<file path="src/rtl/alu_pkg.sv">
// Shared definitions for the ADD_7_bit stream accumulator: operand width,
// FSM state encoding and the carry-counter saturation helper.
package alu_pkg;

    // Operand/sum width fixed by the ADD_7_bit adder.
    localparam int WIDTH = 7;

    typedef enum logic [1:0] {
        ST_IDLE = 2'd0,
        ST_ACC  = 2'd1,
        ST_DONE = 2'd2
    } state_t;

    // Largest value a cc_w-bit carry counter holds; reaching it arms the
    // sticky overflow flag on the next attempted increment.
    function automatic int sat_value(input int cc_w);
        return (1 << cc_w) - 1;
    endfunction

endpackage

</file>
<file path="src/rtl/ADD_7_bit.sv">
// Plain 7-bit ripple adder: sum is the wrapped result, carry the bit that
// falls off the top.
module ADD_7_bit (
    input  logic [6:0] a,
    input  logic [6:0] b,
    output logic [6:0] sum,
    output logic       carry
);

    assign {carry, sum} = {1'b0, a} + {1'b0, b};

endmodule

</file>
<file path="src/rtl/add7_stream_accumulator.sv">
// Accumulates a start-announced number of 7-bit operands from a valid/ready
// stream through one ADD_7_bit, then offers the wrapped sum, the number of
// adder carry-outs and a sticky saturation flag on a valid/ready result port.
module add7_stream_accumulator
    import alu_pkg::*;
#(
    parameter int WIDTH = 7,   // only 7 works: the adder is fixed-width
    parameter int CNT_W = 4,
    parameter int CC_W  = 4
) (
    input  logic             clk,
    input  logic             rst_n,
    input  logic             start,
    input  logic [CNT_W-1:0] len,
    output logic             busy,
    input  logic             in_valid,
    output logic             in_ready,
    input  logic [WIDTH-1:0] in_data,
    output logic             out_valid,
    input  logic             out_ready,
    output logic [WIDTH-1:0] out_sum,
    output logic [CC_W-1:0]  out_carry_cnt,
    output logic             out_ovf
);

    localparam logic [CC_W-1:0] CC_MAX = CC_W'(sat_value(CC_W));

    state_t           state_q, state_d;
    logic [WIDTH-1:0] acc_q, acc_d;
    logic [CNT_W-1:0] remaining_q, remaining_d;
    logic [CC_W-1:0]  carry_cnt_q, carry_cnt_d;
    logic             ovf_q, ovf_d;

    logic [WIDTH-1:0] add_sum;
    logic             add_carry;
    logic             start_accept;
    logic             in_hs;

    ADD_7_bit u_add (
        .a     (acc_q),
        .b     (in_data),
        .sum   (add_sum),
        .carry (add_carry)
    );

    assign start_accept = (state_q == ST_IDLE) && start;
    assign in_hs        = in_valid && in_ready;

    // State register; a low rst_n at the edge aborts any job in progress.
    always_ff @(posedge clk) begin
        // NOTE: non-blocking assignments so every register sees pre-edge values
        // regardless of block ordering.
        if (!rst_n) begin
            state_q <= ST_IDLE;
        end else begin
            state_q <= state_d;
        end
    end

    // Next-state decode: IDLE -> ACC/DONE on start, ACC -> DONE on the last
    // operand, DONE -> IDLE once the sink takes the result.
    always_comb begin
        // NOTE: default assignment first so no path leaves state_d unassigned
        // and a latch cannot be inferred.
        state_d = state_q;
        unique case (state_q)
            ST_IDLE: begin
                if (start) begin
                    state_d = (len != '0) ? ST_ACC : ST_DONE;
                end
            end
            ST_ACC: begin
                if (in_hs && (remaining_q == CNT_W'(1))) begin
                    state_d = ST_DONE;
                end
            end
            ST_DONE: begin
                if (out_ready) begin
                    state_d = ST_IDLE;
                end
            end
            default: state_d = ST_IDLE;
        endcase
    end

    // Handshake/status outputs decoded purely from the state register.
    always_comb begin
        busy      = (state_q == ST_ACC) || (state_q == ST_DONE);
        in_ready  = (state_q == ST_ACC);
        out_valid = (state_q == ST_DONE);
    end

    // Datapath next-state: clear on accepted start, accumulate on handshake.
    always_comb begin
        acc_d       = acc_q;
        remaining_d = remaining_q;
        carry_cnt_d = carry_cnt_q;
        ovf_d       = ovf_q;
        if (start_accept) begin
            acc_d       = '0;
            remaining_d = len;
            carry_cnt_d = '0;
            ovf_d       = 1'b0;
        end else if (in_hs) begin
            acc_d       = add_sum;
            remaining_d = remaining_q - CNT_W'(1);
            if (add_carry) begin
                if (carry_cnt_q == CC_MAX) begin
                    ovf_d = 1'b1;
                end else begin
                    carry_cnt_d = carry_cnt_q + CC_W'(1);
                end
            end
        end
    end

    // Datapath registers; they hold their values through IDLE and DONE.
    always_ff @(posedge clk) begin
        if (!rst_n) begin
            acc_q       <= '0;
            remaining_q <= '0;
            carry_cnt_q <= '0;
            ovf_q       <= 1'b0;
        end else begin
            acc_q       <= acc_d;
            remaining_q <= remaining_d;
            carry_cnt_q <= carry_cnt_d;
            ovf_q       <= ovf_d;
        end
    end

    assign out_sum       = acc_q;
    assign out_carry_cnt = carry_cnt_q;
    assign out_ovf       = ovf_q;

endmodule

</file>
<file path="config.mk">
export PLATFORM = asap7
export DESIGN_NAME = add7_stream_accumulator
export DESIGN_NICKNAME = d
export VERILOG_FILES = /design/src/rtl/alu_pkg.sv /design/src/rtl/ADD_7_bit.sv /design/src/rtl/add7_stream_accumulator.sv
export SDC_FILE = /design/constraint.sdc
export NUM_CORES = 1
export LEC_CHECK = 0
export BUFFER_PORTS_ARGS = -buffer_cell BUFx4_ASAP7_75t_R
export CORE_MARGIN = 2
export CORE_UTILIZATION = 59
export CORNER = BC
export DETAILED_ROUTE_END_ITERATION = 16
export HOLD_SLACK_MARGIN = 5.0
export PLACE_DENSITY = 0.95
export SYNTH_ARGS = -nofsm -noshare
export SYNTH_HDL_FRONTEND = slang
export SYNTH_HIERARCHICAL = 1
export SYNTH_MINIMUM_KEEP_SIZE = 0
export SYNTH_SLANG_ARGS = --single-unit
</file>
<file path="constraint.sdc">
# times in ps, capacitances in fF
create_clock -name clk -period 560 [get_ports clk]
set_input_delay 28 -clock clk [delete_from_list [all_inputs] [get_ports clk]]
set_output_delay 28 -clock clk [all_outputs]
set_load 2 [all_outputs]
</file>
## After elaboration in Yosys (flattened, before gate mapping)

Index checks and enable logic that the tools add are counted.

| storage, ports and cells | value |
|---|---|
| register bits | 18 |
| bits in latches | 0 |
| bits in writable memories | 0 |
| bits in read-only memories | 0 |
| input port bits | 16 |
| output and inout port bits | 15 |
| word-level logic and storage cells | 35 |
| memories kept | 0 |

| cells by class | value |
|---|---|
| add/sub/neg operators | 3 |
| multipliers | 0 |
| divide/modulo/power cells | 0 |
| $lt $le $gt $ge | 0 |
| eq/ne operators | 7 |
| shift-type cells | 0 |
| muxes and demuxes | 7 |
| bitwise gates (word level) | 2 |
| reductions and logical operators | 11 |

Operator list:

| kind | count |
|---|---|
| 3-bit AND reduction | 3 |
| 7-bit by 7-bit adder with 8-bit output | 1 |
| 2-bit 2-to-1 mux | 4 |
| 4-bit 2-to-1 mux | 2 |
| 2-bit case mux with 3 select lines | 1 |
| 4-bit by 1-bit adder with 4-bit output, second input constant | 1 |
| 4-bit by 1-bit == test with 1-bit output, second input constant | 1 |
| 4-bit == test, second input constant | 1 |
| 2-bit by 1-bit inequality test with 1-bit output, second input constant | 2 |
| 4-bit nonzero test | 1 |
| 4-bit by 1-bit subtractor with 4-bit output, second input constant | 1 |
| 1-bit logical AND | 3 |
| 2-bit by 1-bit == test with 1-bit output, second input constant | 1 |
| 2-bit == test, second input constant | 1 |
| 2-bit zero test | 1 |
| 2-bit inequality test, second input constant | 1 |
| 1-bit inverter | 2 |
| 2-bit nonzero test | 1 |
| 2-bit OR reduction | 1 |
| 1-bit logical OR | 1 |

## Depth between registers and ports, before layout

Gate-level depths: netlist of run 1.

| logic depth | value |
|---|---|
| word-level depth | 5 |
| depth in mapped cells | 9 |
| depth with buffers taken out | 9 |

## By module

Netlist of run 1, hierarchy kept.

Modules (own cells, without submodules):

| module | times used | cells an instance | area an instance (µm²) | seq. area each (µm²) |
|---|---|---|---|---|
| add7_stream_accumulator | 1 | 109 | 13.545 | 5.249 |
| ADD_7_bit | 1 | 43 | 5.016 | 0.000 |

## Least setup slack after synthesis of run 1

OpenSTA, ideal clock, no wires.

| path | value |
|---|---|
| path type | register to register |
| start | register acc_q[3], in the netlist out_sum[3] |
| end | register carry_cnt_q[2], in the netlist out_carry_cnt[2] |
| setup time | 10.1 ps |
| arrival time | 226.2 ps |
| data required time | 549.9 ps |
| path slack | 323.7 ps |
| stages on the path, launching flop included | 10 |
| buffers on the path | 0 |
| period minus slack after synthesis | 236.3 ps |
| path through | DFFHQNx1 > INVx1 > XOR2x2 > AND2x2 > AO32x1 > AO21x1 > INVx1 > OR4x2 > OR2x2 > OA211x2 |

| on the way | value |
|---|---|
| word-level cells in the longest chain between the ends | 2 |

Ends and longest elaborated chain:

| what | line | RTL |
|---|---|---|
| from (decl) | add7_stream_accumulator.sv:29 | `logic [WIDTH-1:0] acc_q, acc_d;` |
| from (signal assigned) | add7_stream_accumulator.sv:120 | `acc_q <= '0;` |
| from (signal assigned) | add7_stream_accumulator.sv:125 | `acc_q <= acc_d;` |
| 7-bit by 7-bit adder with 8-bit output | ADD_7_bit.sv:10 | `assign {carry, sum} = {1'b0, a} + {1'b0, b};` |
| net add_carry | add7_stream_accumulator.sv:35 | `logic add_carry;` |
| 3-bit AND reduction (no source line) | -- |  |
| to (signal assigned) | add7_stream_accumulator.sv:127 | `carry_cnt_q <= carry_cnt_d;` |
| to (decl) | add7_stream_accumulator.sv:31 | `logic [CC_W-1:0] carry_cnt_q, carry_cnt_d;` |

The timed path passes the listed nets, and every way through them passes these cells.
A chain may end at the register's enable or synchronous reset.

## Worst setup path in the final report of run 1

| path | value |
|---|---|
| start | register acc_q[3], in the netlist out_sum[3] |
| end | register carry_cnt_q[3], in the netlist out_carry_cnt[3] |

The elaborated chain is that of the path after synthesis.

==> impl_metrics.csv, run 1 <==
group,metric,value,unit
setup_path,critical_path_class,"flop to flop",
placement,portBuffers,30,
setup_path,endpoint_kind,"flop",
run,maxCapViolCount,0,
route,drc,0,
logic_synthesis,synth_area_per_cell,0.122,sq um
floorplan,fp.dieW,9.61,um
finish,drive_above_1_share,0.481,
global_route,grt_usage,0.0482,
logic_synthesis,yosysUniqueCellTypes,33,
power_and_ir_drop,power_density,5930,nW/um^2
floorplan,fp.coreArea,29.7,sq um
power_and_ir_drop,p_leak,15.7,nW
route,vias_per_cell,6.27,
power_and_ir_drop,peakVddDrop,2590,uV
timing,max-slew-margin-rel,0.808,
clock_tree,cts_buffers,3,
floorplan,die-area,92.3,sq um
logic_synthesis,ys_seq_elements,18,
logic_synthesis,synth_top_area_share,0.283,
timing,tns,0,ps
route,antenna_left,0,
floorplan,die_h,9.61,um
timing,timing.final.crit_share,0.424,
finish,final_nets,199,
finish,diodes,0,
setup_path,arrival,260,ps
global_route,grt_overflow,0,
setup_path,worstPathRequired,582,ps
timing,fmax,4210,MHz
clock_tree,postCtsSetupBuffers,0,
timing,slew_violations,0,
timing,setup_viol,0,
timing,skew,2.46,ps
setup_path,path_max_fanout,7,
finish,fill_cells,142,
clock_tree,postCtsHoldBufs,0,
logic_synthesis,synthTopCellsByArea,"DFFHQNx1 28%, OA211x2 6.9%, OR2x2 6.1%, XOR2x2 6.0%, INVx1 5.4%",
logic_synthesis,yosys.area.top_type,"DFFHQNx1",
logic_synthesis,synth.most_common_cell,"INVx1",
clock_tree,cts-root-buf,"BUFx2",
route,routed-wl-m4,31,um
route,dr.pass1.iters,4,
logic_synthesis,synth-async-reset-ratio,0,
finish,area_growth,21.1,%
clock_tree,clk_path_buf_depth,2,
route,m3RoutedLength,181,um
floorplan,start_util,0.624,
logic_synthesis,yosysWarnings,33,
floorplan,row_count,20,
clock_tree,clkSinkCount,18,
setup_path,cp-start-kind,"flop",
clock_tree,htreeDepth,1,
clock_tree,clkTransAtPathRegs,25,ps
floorplan,io_pins,31,
global_route,grt_max_degree,12,
placement,place_congestion,0.527,
power_and_ir_drop,power,133,uW
timing,rsz0062_at_grt,"false",
global_route,grt_pass1_wl,576,um
run_status,status,"finished, final reports clean",
route,first_iter_violations,29,
finish,multi_input_area,11.5,sq um
logic_synthesis,ys_dominant_reg_cell,"DFFHQNx1",
route,wl_m2,130,um
logic_synthesis,synthCells,152,
finish,ff_latch_area,5.25,sq um
clock_tree,insertion_delay,34,ps
timing,period_minus_slack,238,ps
placement,dp_cells,217,
timing,worst_pin_slew,61.3,ps
clock_tree,cts_resized,0,
timing,hold_viol,0,
global_route,grt_pass1_vias,1321,
route,vias,1385,
placement,hpwlAfterDp,304,um
route,wire_per_inst,1.66,um
logic_synthesis,syn_nets,169,
hold_path,min_path_type,"input pin to flop",
finish,fin_cells,221,
route,wl,367,um
logic_synthesis,synth_seq_area_share,0.283,
clock_tree,cts_tree,"built",
logic_synthesis,synthTopCellsByCount,"23 x INVx1, 18 x DFFHQNx1, 13 x OR2x2, 11 x OA211x2",
logic_synthesis,synthesis.area,18.6,sq um
## per-layer routing
| metal | share of wire | global-route usage |
|---|---|---|
| M2 | 0.35 | 0.0913 |
| M3 | 0.49 | 0.0992 |
| M4 | 0.084 | 0.0225 |
| M5 | 0.063 | 0.0219 |
| M6 | 0 | 0 |
| M7 | 0 | 0 |
## logic make-up after synthesis
group	synth area share
xor gates and xnor gates	0.0974
and+or+nand+nor	0.262
buffers and inverters	0.0982
adders and majority gates	0.0251
DFF	0.283
AOI/OAI and AO/OA	0.235
## layout make-up
type / instances / share of cell area
multi-input combinational: 104 / 0.511
sequential: 18 / 0.234
timing repair buffer: 30 / 0.136
inverter: 25 / 0.0519
tap: 40 / 0.0519
clock buffer: 4 / 0.0149
## through the flow
stage	instance area, sq um	util	hold slack [ps]	setup WS [ps]
after floorplan	18.6	-	27.5	324
after CTS	22.5	0.755	10.7	323
after global placement	22.1	0.744	44.8	324
after global routing	22.5	0.755	9.81	316
after detailed placement	22.1	0.744	45.9	321
final	22.5	0.755	11.0	322
## cells in the final DEF (no fill, tap or decap), types with 2 or more instances in the layout
cell      count
BUFx4        30
INVx1        23
DFFHQNx1     18
OR2x2        13
OA211x2      11
NAND2x1       8
AND3x1        8
AO21x1        7
OA21x2        7
XOR2x2        7
AND2x2        6
OR3x1         5
OAI21x1       4
OR4x1         3
AND4x1        3
AO32x1        3
AOI211x1      3
BUFx2         3
AO22x1        2
MAJx2         2
XNOR2x1       2
## power breakdown
group          leakage (nW)  switching [mW]  total [mW]  internal (mW)
Clock                 0.217          0.0165      0.0280         0.0116
Combinational          12.5          0.0217      0.0475         0.0258
Sequential             2.95         0.00407      0.0576         0.0535
## worst paths after layout
| path | to | from | cells after the start | slack, ps |
|---|---|---|---|---|
| worst max-delay path | out_carry_cnt[3]$_SDFFE_PP0P_ | out_sum[3]$_SDFFE_PP0P_ | 9 | 322 |
| worst min-delay path | state_q[0]$_SDFFE_PN0P_ | rst_n | 2 | 11 |
| worst max register to register | out_carry_cnt[3]$_SDFFE_PP0P_ | out_sum[3]$_SDFFE_PP0P_ | 9 | 322 |
| worst min register to register | out_carry_cnt[3]$_SDFFE_PP0P_ | out_carry_cnt[3]$_SDFFE_PP0P_ | 1 | 47 |
## registers in the layout, indices dropped and copies added (netlist names)
| register | count |
|---|---|
| state_q | 2 |
| out_sum | 7 |
| out_carry_cnt | 4 |
| out_ovf | 1 |
| remaining_q | 4 |
## critical path: stages (launching register included)
cell and delay [ps]:
DFFHQNx1 37, INVx1 22, XOR2x2 30, AND2x2 14, AO32x1 23, AO21x1 18
INVx1 6, OR4x2 40, OR2x2 21, AOI211x1 11
Power figures use the tool's default switching activity.
==> run 2, diff against run 1 <==
--- a/config.mk
+++ b/config.mk
@@ -5,13 +5,14 @@
 export SDC_FILE = /design/constraint.sdc
 export NUM_CORES = 1
 export LEC_CHECK = 0
+export ABC_AREA = 1
 export BUFFER_PORTS_ARGS = -buffer_cell BUFx4_ASAP7_75t_R
 export CORE_MARGIN = 2
-export CORE_UTILIZATION = 59
+export CORE_UTILIZATION = 56
 export CORNER = BC
 export DETAILED_ROUTE_END_ITERATION = 16
 export HOLD_SLACK_MARGIN = 5.0
-export PLACE_DENSITY = 0.95
+export PLACE_DENSITY = 0.91
 export SYNTH_ARGS = -nofsm -noshare
 export SYNTH_HDL_FRONTEND = slang
 export SYNTH_HIERARCHICAL = 1
==> constraint.sdc (replaced) <==
# times in ps, capacitances in fF
create_clock -name clk -period 230 [get_ports clk]
set_input_delay 11.5 -clock clk [delete_from_list [all_inputs] [get_ports clk]]
set_output_delay 11.5 -clock clk [all_outputs]
set_load 2 [all_outputs]
==> impl_metrics.csv, run 2 <==
group,metric,value,unit
route,drc,0,
global_route,grt_usage,0.0503,
timing,worst_pin_slew,63.2,ps
timing,worst_slack,31.5,ps
global_route,grt_pass1_wl,665,um
clock_tree,cts_tree,"built",
logic_synthesis,yosys.area.top_type,"DFFHQNx1",
setup_path,endpoint_kind,"flop",
timing,tns,0,ps
timing,rsz0062_at_grt,"false",
global_route,grt_overflow,0,
finish,drive_above_1_share,0.293,
logic_synthesis,yosysWarnings,33,
global_route,grt_max_degree,11,
setup_path,cp-start-kind,"flop",
route,vias,1454,
finish,final_nets,224,
floorplan,io_pins,31,
timing,timing.final.crit_share,0.863,
route,vias_per_cell,5.89,
floorplan,start_util,0.606,
route,wl,379,um
power_and_ir_drop,peakVddDrop,3480,uV
placement,pre_cts_slack,27.5,ps
timing,skew,2.16,ps
floorplan,die-area,101,sq um
clock_tree,postCtsSetupBuffers,0,
finish,largest_reg_flops,7,
logic_synthesis,syn_nets,187,
clock_tree,insertion_delay,33,ps
logic_synthesis,synthTopCellsByCount,"29 x INVx1, 22 x NOR2x1, 20 x AOI21x1, 18 x DFFHQNx1, 17 x NAND2x1",
timing,period_minus_slack,198,ps
logic_synthesis,synth_top_area_share,0.255,
hold_path,min_path_type,"input pin to flop",
setup_path,worstPathRequired,256,ps
floorplan,fp.dieW,10.1,um
setup_path,path_max_fanout,4,
timing,setup_viol,0,
logic_synthesis,yosysUniqueCellTypes,27,
clock_tree,clkSinkCount,18,
clock_tree,cts_resized,0,
logic_synthesis,synth_area_per_cell,0.121,sq um
route,wire_per_inst,1.53,um
setup_path,critical_path_class,"flop to flop",
logic_synthesis,synth_seq_area_share,0.255,
floorplan,fp.coreArea,34.0,sq um
finish,diodes,0,
route,antenna_left,0,
logic_synthesis,synth.most_common_cell,"INVx1",
clock_tree,clkTransAtPathRegs,21,ps
finish,most-common-layout-cells,"30 x BUFx4, 29 x INVx1, 22 x NOR2x1",
power_and_ir_drop,p_leak,15.9,nW
floorplan,row_count,21,
logic_synthesis,synthesis.area,20.6,sq um
placement,place_congestion,0.498,
global_route,grt_pass1_vias,1462,
timing,fmax,5040,MHz
logic_synthesis,synthCells,170,
power_and_ir_drop,power_density,13200,nW/um^2
clock_tree,postCtsHoldBufs,3,
run_status,status,"finished, final reports clean",
clock_tree,htreeDepth,1,
run,maxCapViolCount,0,
clock_tree,clk_path_buf_depth,2,
route,first_iter_violations,19,
clock_tree,cts_buffers,3,
logic_synthesis,synth-async-reset-ratio,0,
route,wl_m2,139,um
timing,hold_viol,0,
route,m3RoutedLength,196,um
placement,hpwlAfterDp,335,um
logic_synthesis,ys_seq_elements,18,
logic_synthesis,synthTopCellsByArea,"DFFHQNx1 25%, AOI21x1 11%, NOR2x1 9.3%, OAI21x1 9.1%, NAND2x1 7.2%",
clock_tree,cts-root-buf,"BUFx2",
setup_path,arrival,224,ps
floorplan,die_h,10.1,um
route,dr.pass1.iters,4,
timing,max-slew-margin-rel,0.803,
timing,slew_violations,0,
finish,final_common_cell,"BUFx4",
route,routed-wl-m4,31,um
placement,portBuffers,30,
logic_synthesis,ys_dominant_reg_cell,"DFFHQNx1",
finish,area_growth,22.0,%
## run 2: cell count changes after synthesis, sizes merged, moves of 6 or more
cell and delta:
AND3 -6, INV +8, OR2 -12, NAND2 +9, OA211 -11, AOI21 +20
NAND3 +7, OAI21 +12, NOR2 +23, OR3 -6
## run 2: cell families (layout without fill, tap and decap cells)
group	count (synthesis)	after routing	share of synthesized area
AND/OR/NAND/NOR	59	59	0.299
AO/OA/AOI/OAI	43	43	0.241
buffers and inverters	36	71	0.0928
flip-flops	18	18	0.255
XOR/XNOR	12	12	0.0963
adder cells (fa/ha/maj)	2	2	0.0163
## run 2: power by group
part	internal (mW)	switching [mW]
combinational	0.0600	0.0790
sequential	0.130	0.00938
clock	0.0179	0.0351
total	0.208	0.123
## run 2: final timing paths
kind,start,endpoint,slack [ps],cells past startpoint
setup / recovery,out_sum[2]$_SDFFE_PP0P_,out_carry_cnt[0]$_SDFFE_PP0P_,32,10
hold / removal,len[3],remaining_q[3]$_SDFFE_PN0P_,8,4
setup reg to reg,out_sum[2]$_SDFFE_PP0P_,out_carry_cnt[0]$_SDFFE_PP0P_,32,10
hold reg to reg,out_sum[3]$_SDFFE_PP0P_,out_sum[3]$_SDFFE_PP0P_,36,1
## run 2: stage by stage
stage | power (mW) | hold WS [ps] | std cells | cell area [sq um] | utilization
3_5_place_dp | 0.283 | 34.8 | 241 | 24.7 | 0.726
6_report | 0.331 | 7.94 | 247 | 25.1 | 0.739
3_3_place_gp | 0.281 | 34.9 | 241 | 24.7 | 0.726
4_1_cts | 0.333 | 7.34 | 247 | 25.1 | 0.739
2_1_floorplan | 0.254 | 15.2 | 170 | 20.6 | -
5_1_grt | 0.343 | 7.94 | 247 | 25.1 | 0.739
## run 2: per-layer routing
layer / track usage / share of wire / vias up
M5: 0.0182 / 0.032 / 0
M4: 0.0241 / 0.082 / 18
M1: - / - / 597
M2: 0.0990 / 0.37 / 781
M6: 0 / 0 / 0
M3: 0.103 / 0.52 / 58
M7: 0 / 0 / -
## run 2: worst max-delay path, stage by stage, from the launching register on
cell and delay [ps]:
DFFHQNx1 44, INVx1 18, NAND2x1 18, INVx1 10
AOI21x1 14, OAI21x1 12, AO21x1 22, INVx1 9
NOR2x1 19, AND3x1 18, NOR2x1 7
## run 2: final cells by class
type | instances | area (sq um)
well taps | 42 | 1.22
flip-flops and latches | 18 | 5.25
multi-input cells | 116 | 13.4
repair buffers | 35 | 3.46
inverters | 33 | 1.53
clock buffers | 3 | 0.219
fillers | 155 | 8.88
==> run 3, diff against run 2 <==
==> constraint.sdc (replaced) <==
# times in ps, capacitances in fF
create_clock -name clk -period 210 [get_ports clk]
set_input_delay 10.5 -clock clk [delete_from_list [all_inputs] [get_ports clk]]
set_output_delay 10.5 -clock clk [all_outputs]
set_load 2 [all_outputs]
==> impl_metrics.csv, run 3 (synthesized netlist as in run 2, its figures left out) <==
group,metric,value,unit
run_status,status,"finished, final reports clean",
setup_path,cp-start-kind,"flop",
power_and_ir_drop,p_leak,15.9,nW
finish,largest_reg_flops,7,
power_and_ir_drop,power,362,uW
placement,dp_cells,241,
power_and_ir_drop,clockPowerShare,0.159,
placement,place_congestion,0.498,
clock_tree,clk_path_buf_depth,2,
route,vias,1401,
floorplan,start_util,0.606,
finish,finish.utilization,0.739,
setup_path,critPathCapture,"out_carry_cnt[0]$_SDFFE_PP0P_",
global_route,use_m2,0.0957,
run,maxCapViolCount,0,
floorplan,die_h,10.1,um
clock_tree,clkTransAtPathRegs,21,ps
timing,fmax,5080,MHz
global_route,grt_use_m4,0.0205,
setup_path,critPathMaxStageDelay,43,ps
floorplan,row_count,21,
finish,diodes,0,
global_route,grt_pass1_vias,1392,
timing,worst_slack,13.2,ps
clock_tree,clkSinkCount,18,
clock_tree,postCtsSetupBuffers,0,
timing,worst_pin_slew,63.1,ps
clock_tree,cts_tree,"built",
route,vias_per_cell,5.67,
setup_path,endpoint_kind,"flop",
hold_path,min_path_type,"input pin to flop",
timing,period_minus_slack,197,ps
timing,timing.final.crit_share,0.937,
route,m3RoutedLength,185,um
route,first_iter_violations,10,
global_route,grt_usage,0.0463,
setup_path,r2r_start,"out_sum[3]$_SDFFE_PP0P_",
power_and_ir_drop,seq_power_share,0.422,
floorplan,io_pins,31,
power_and_ir_drop,combinationalPowerShare,0.419,
route,wire_per_inst,1.47,um
setup_path,cp.buffers_inverters,2,
timing,max-slew-margin-rel,0.803,
finish,most-common-layout-cells,"30 x BUFx4, 29 x INVx1, 22 x NOR2x1",
power_and_ir_drop,switching_share,0.371,
route,drc,0,
finish,final_common_cell,"BUFx4",
setup_path,arrival,229,ps
setup_path,crit_family,"simple AND/OR/NAND/NOR gates",
timing,setup_viol,0,
timing,slew_violations,0,
clock_tree,htreeDepth,1,
setup_path,cp_slowest_cell,"DFFHQNx1",
power_and_ir_drop,peakVddDrop,3570,uV
route,dr.pass1.iters,2,
power_and_ir_drop,power_density,14400,nW/um^2
power_and_ir_drop,intPower,228,uW
placement,post_dp_cell_area,24.7,sq um
setup_path,critical_path_class,"flop to flop",
setup_path,cp.depth,9,
setup_path,rrSetupSlack,13,ps
route,wl,363,um
timing,hold_viol,0,
finish,fin_cells,247,
global_route,grt_overflow,0,
floorplan,fp.coreArea,34.0,sq um
global_route,grt_pass1_wl,625,um
route,antenna_left,0,
placement,portBuffers,30,
finish,drive_above_1_share,0.293,
timing,whs,8.01,ps
clock_tree,cts-root-buf,"BUFx2",
clock_tree,insertion_delay,32,ps
floorplan,die-area,101,sq um
timing,tns,0,ps
setup_path,r2r_cells,9,
placement,pre_cts_slack,7.57,ps
timing,rsz0062_at_grt,"false",
setup_path,path_max_fanout,4,
placement,hpwlAfterDp,323,um
setup_path,crit_start,"out_sum[3]$_SDFFE_PP0P_",
finish,final_nets,224,
global_route,grt_use_m3,0.0985,
floorplan,fp.dieW,10.1,um
setup_path,r2r-end,"out_carry_cnt[0]$_SDFFE_PP0P_",
finish,area_growth,22.0,%
route,routed-wl-m4,34,um
global_route,grt_max_degree,11,
power_and_ir_drop,p_switching,135,uW
route,wl_m2,134,um
setup_path,cp_cell_sequence,"INVx1 -> XOR2x1 -> NAND2x1 -> OAI21x1 -> AO21x1 -> INVx1 -> NOR2x1 -> AND3x1 -> NOR2x1",
timing,skew,2.56,ps
global_route,busiest_layer,"M3",
clock_tree,cts_buffers,3,
finish,final_area,25.1,sq um
setup_path,worstPathRequired,242,ps
## run 3: worst reg2reg max path: stages, from the launching register on
cell      delay, ps
DFFHQNx1         43
INVx1            21
XOR2x1           27
NAND2x1          11
OAI21x1          15
AO21x1           20
INVx1             8
NOR2x1           19
AND3x1           24
NOR2x1            8
## run 3: power groups by stage
stage | combinational, mW | clock [mW] | sequential, mW
finish | 0.152 | 0.0577 | 0.153
global route | 0.159 | 0.0620 | 0.154
CTS | 0.153 | 0.0583 | 0.153
detailed placement | 0.151 | 0 | 0.158
global placement | 0.150 | 0 | 0.158
floorplan | 0.121 | 0 | 0.157
## run 3: cell type report
cell class,instances,area (sq um)
timing repair buffer,35,3.46
multi-input combinational,116,13.4
tap,42,1.22
inverter,33,1.53
sequential,18,5.25
clock buffer,3,0.219
fill,186,8.88
## run 3: how the worst min path moves through the flow
| stage | start | endpoint | slack [ps] | cells past startpoint |
|---|---|---|---|---|
| 4_1_cts | len[3] | remaining_q[3]$_SDFFE_PN0P_ | 8 | 4 |
| 6_report | len[3] | remaining_q[3]$_SDFFE_PN0P_ | 8 | 4 |
| 5_1_grt | len[3] | remaining_q[3]$_SDFFE_PN0P_ | 8 | 4 |
| 2_1_floorplan | len[0] | remaining_q[0]$_SDFFE_PN0P_ | 14 | 2 |
| 3_3_place_gp | len[0] | remaining_q[0]$_SDFFE_PN0P_ | 34 | 3 |
| 3_5_place_dp | len[0] | remaining_q[0]$_SDFFE_PN0P_ | 34 | 3 |
## run 3: what timing repair did
item                                    CTS  global route
hold buffers                              3             0
hold endpoints to repair                  3             0
endpoints found under the setup margin    0             0
resized for setup                         0             0
## run 3: layer usage
metal  vias up  part of all wire
M7           -                 0
M6           0                 0
M5           0             0.025
M4          15             0.094
M3          60              0.51
M2         731              0.37
M1         595                 -
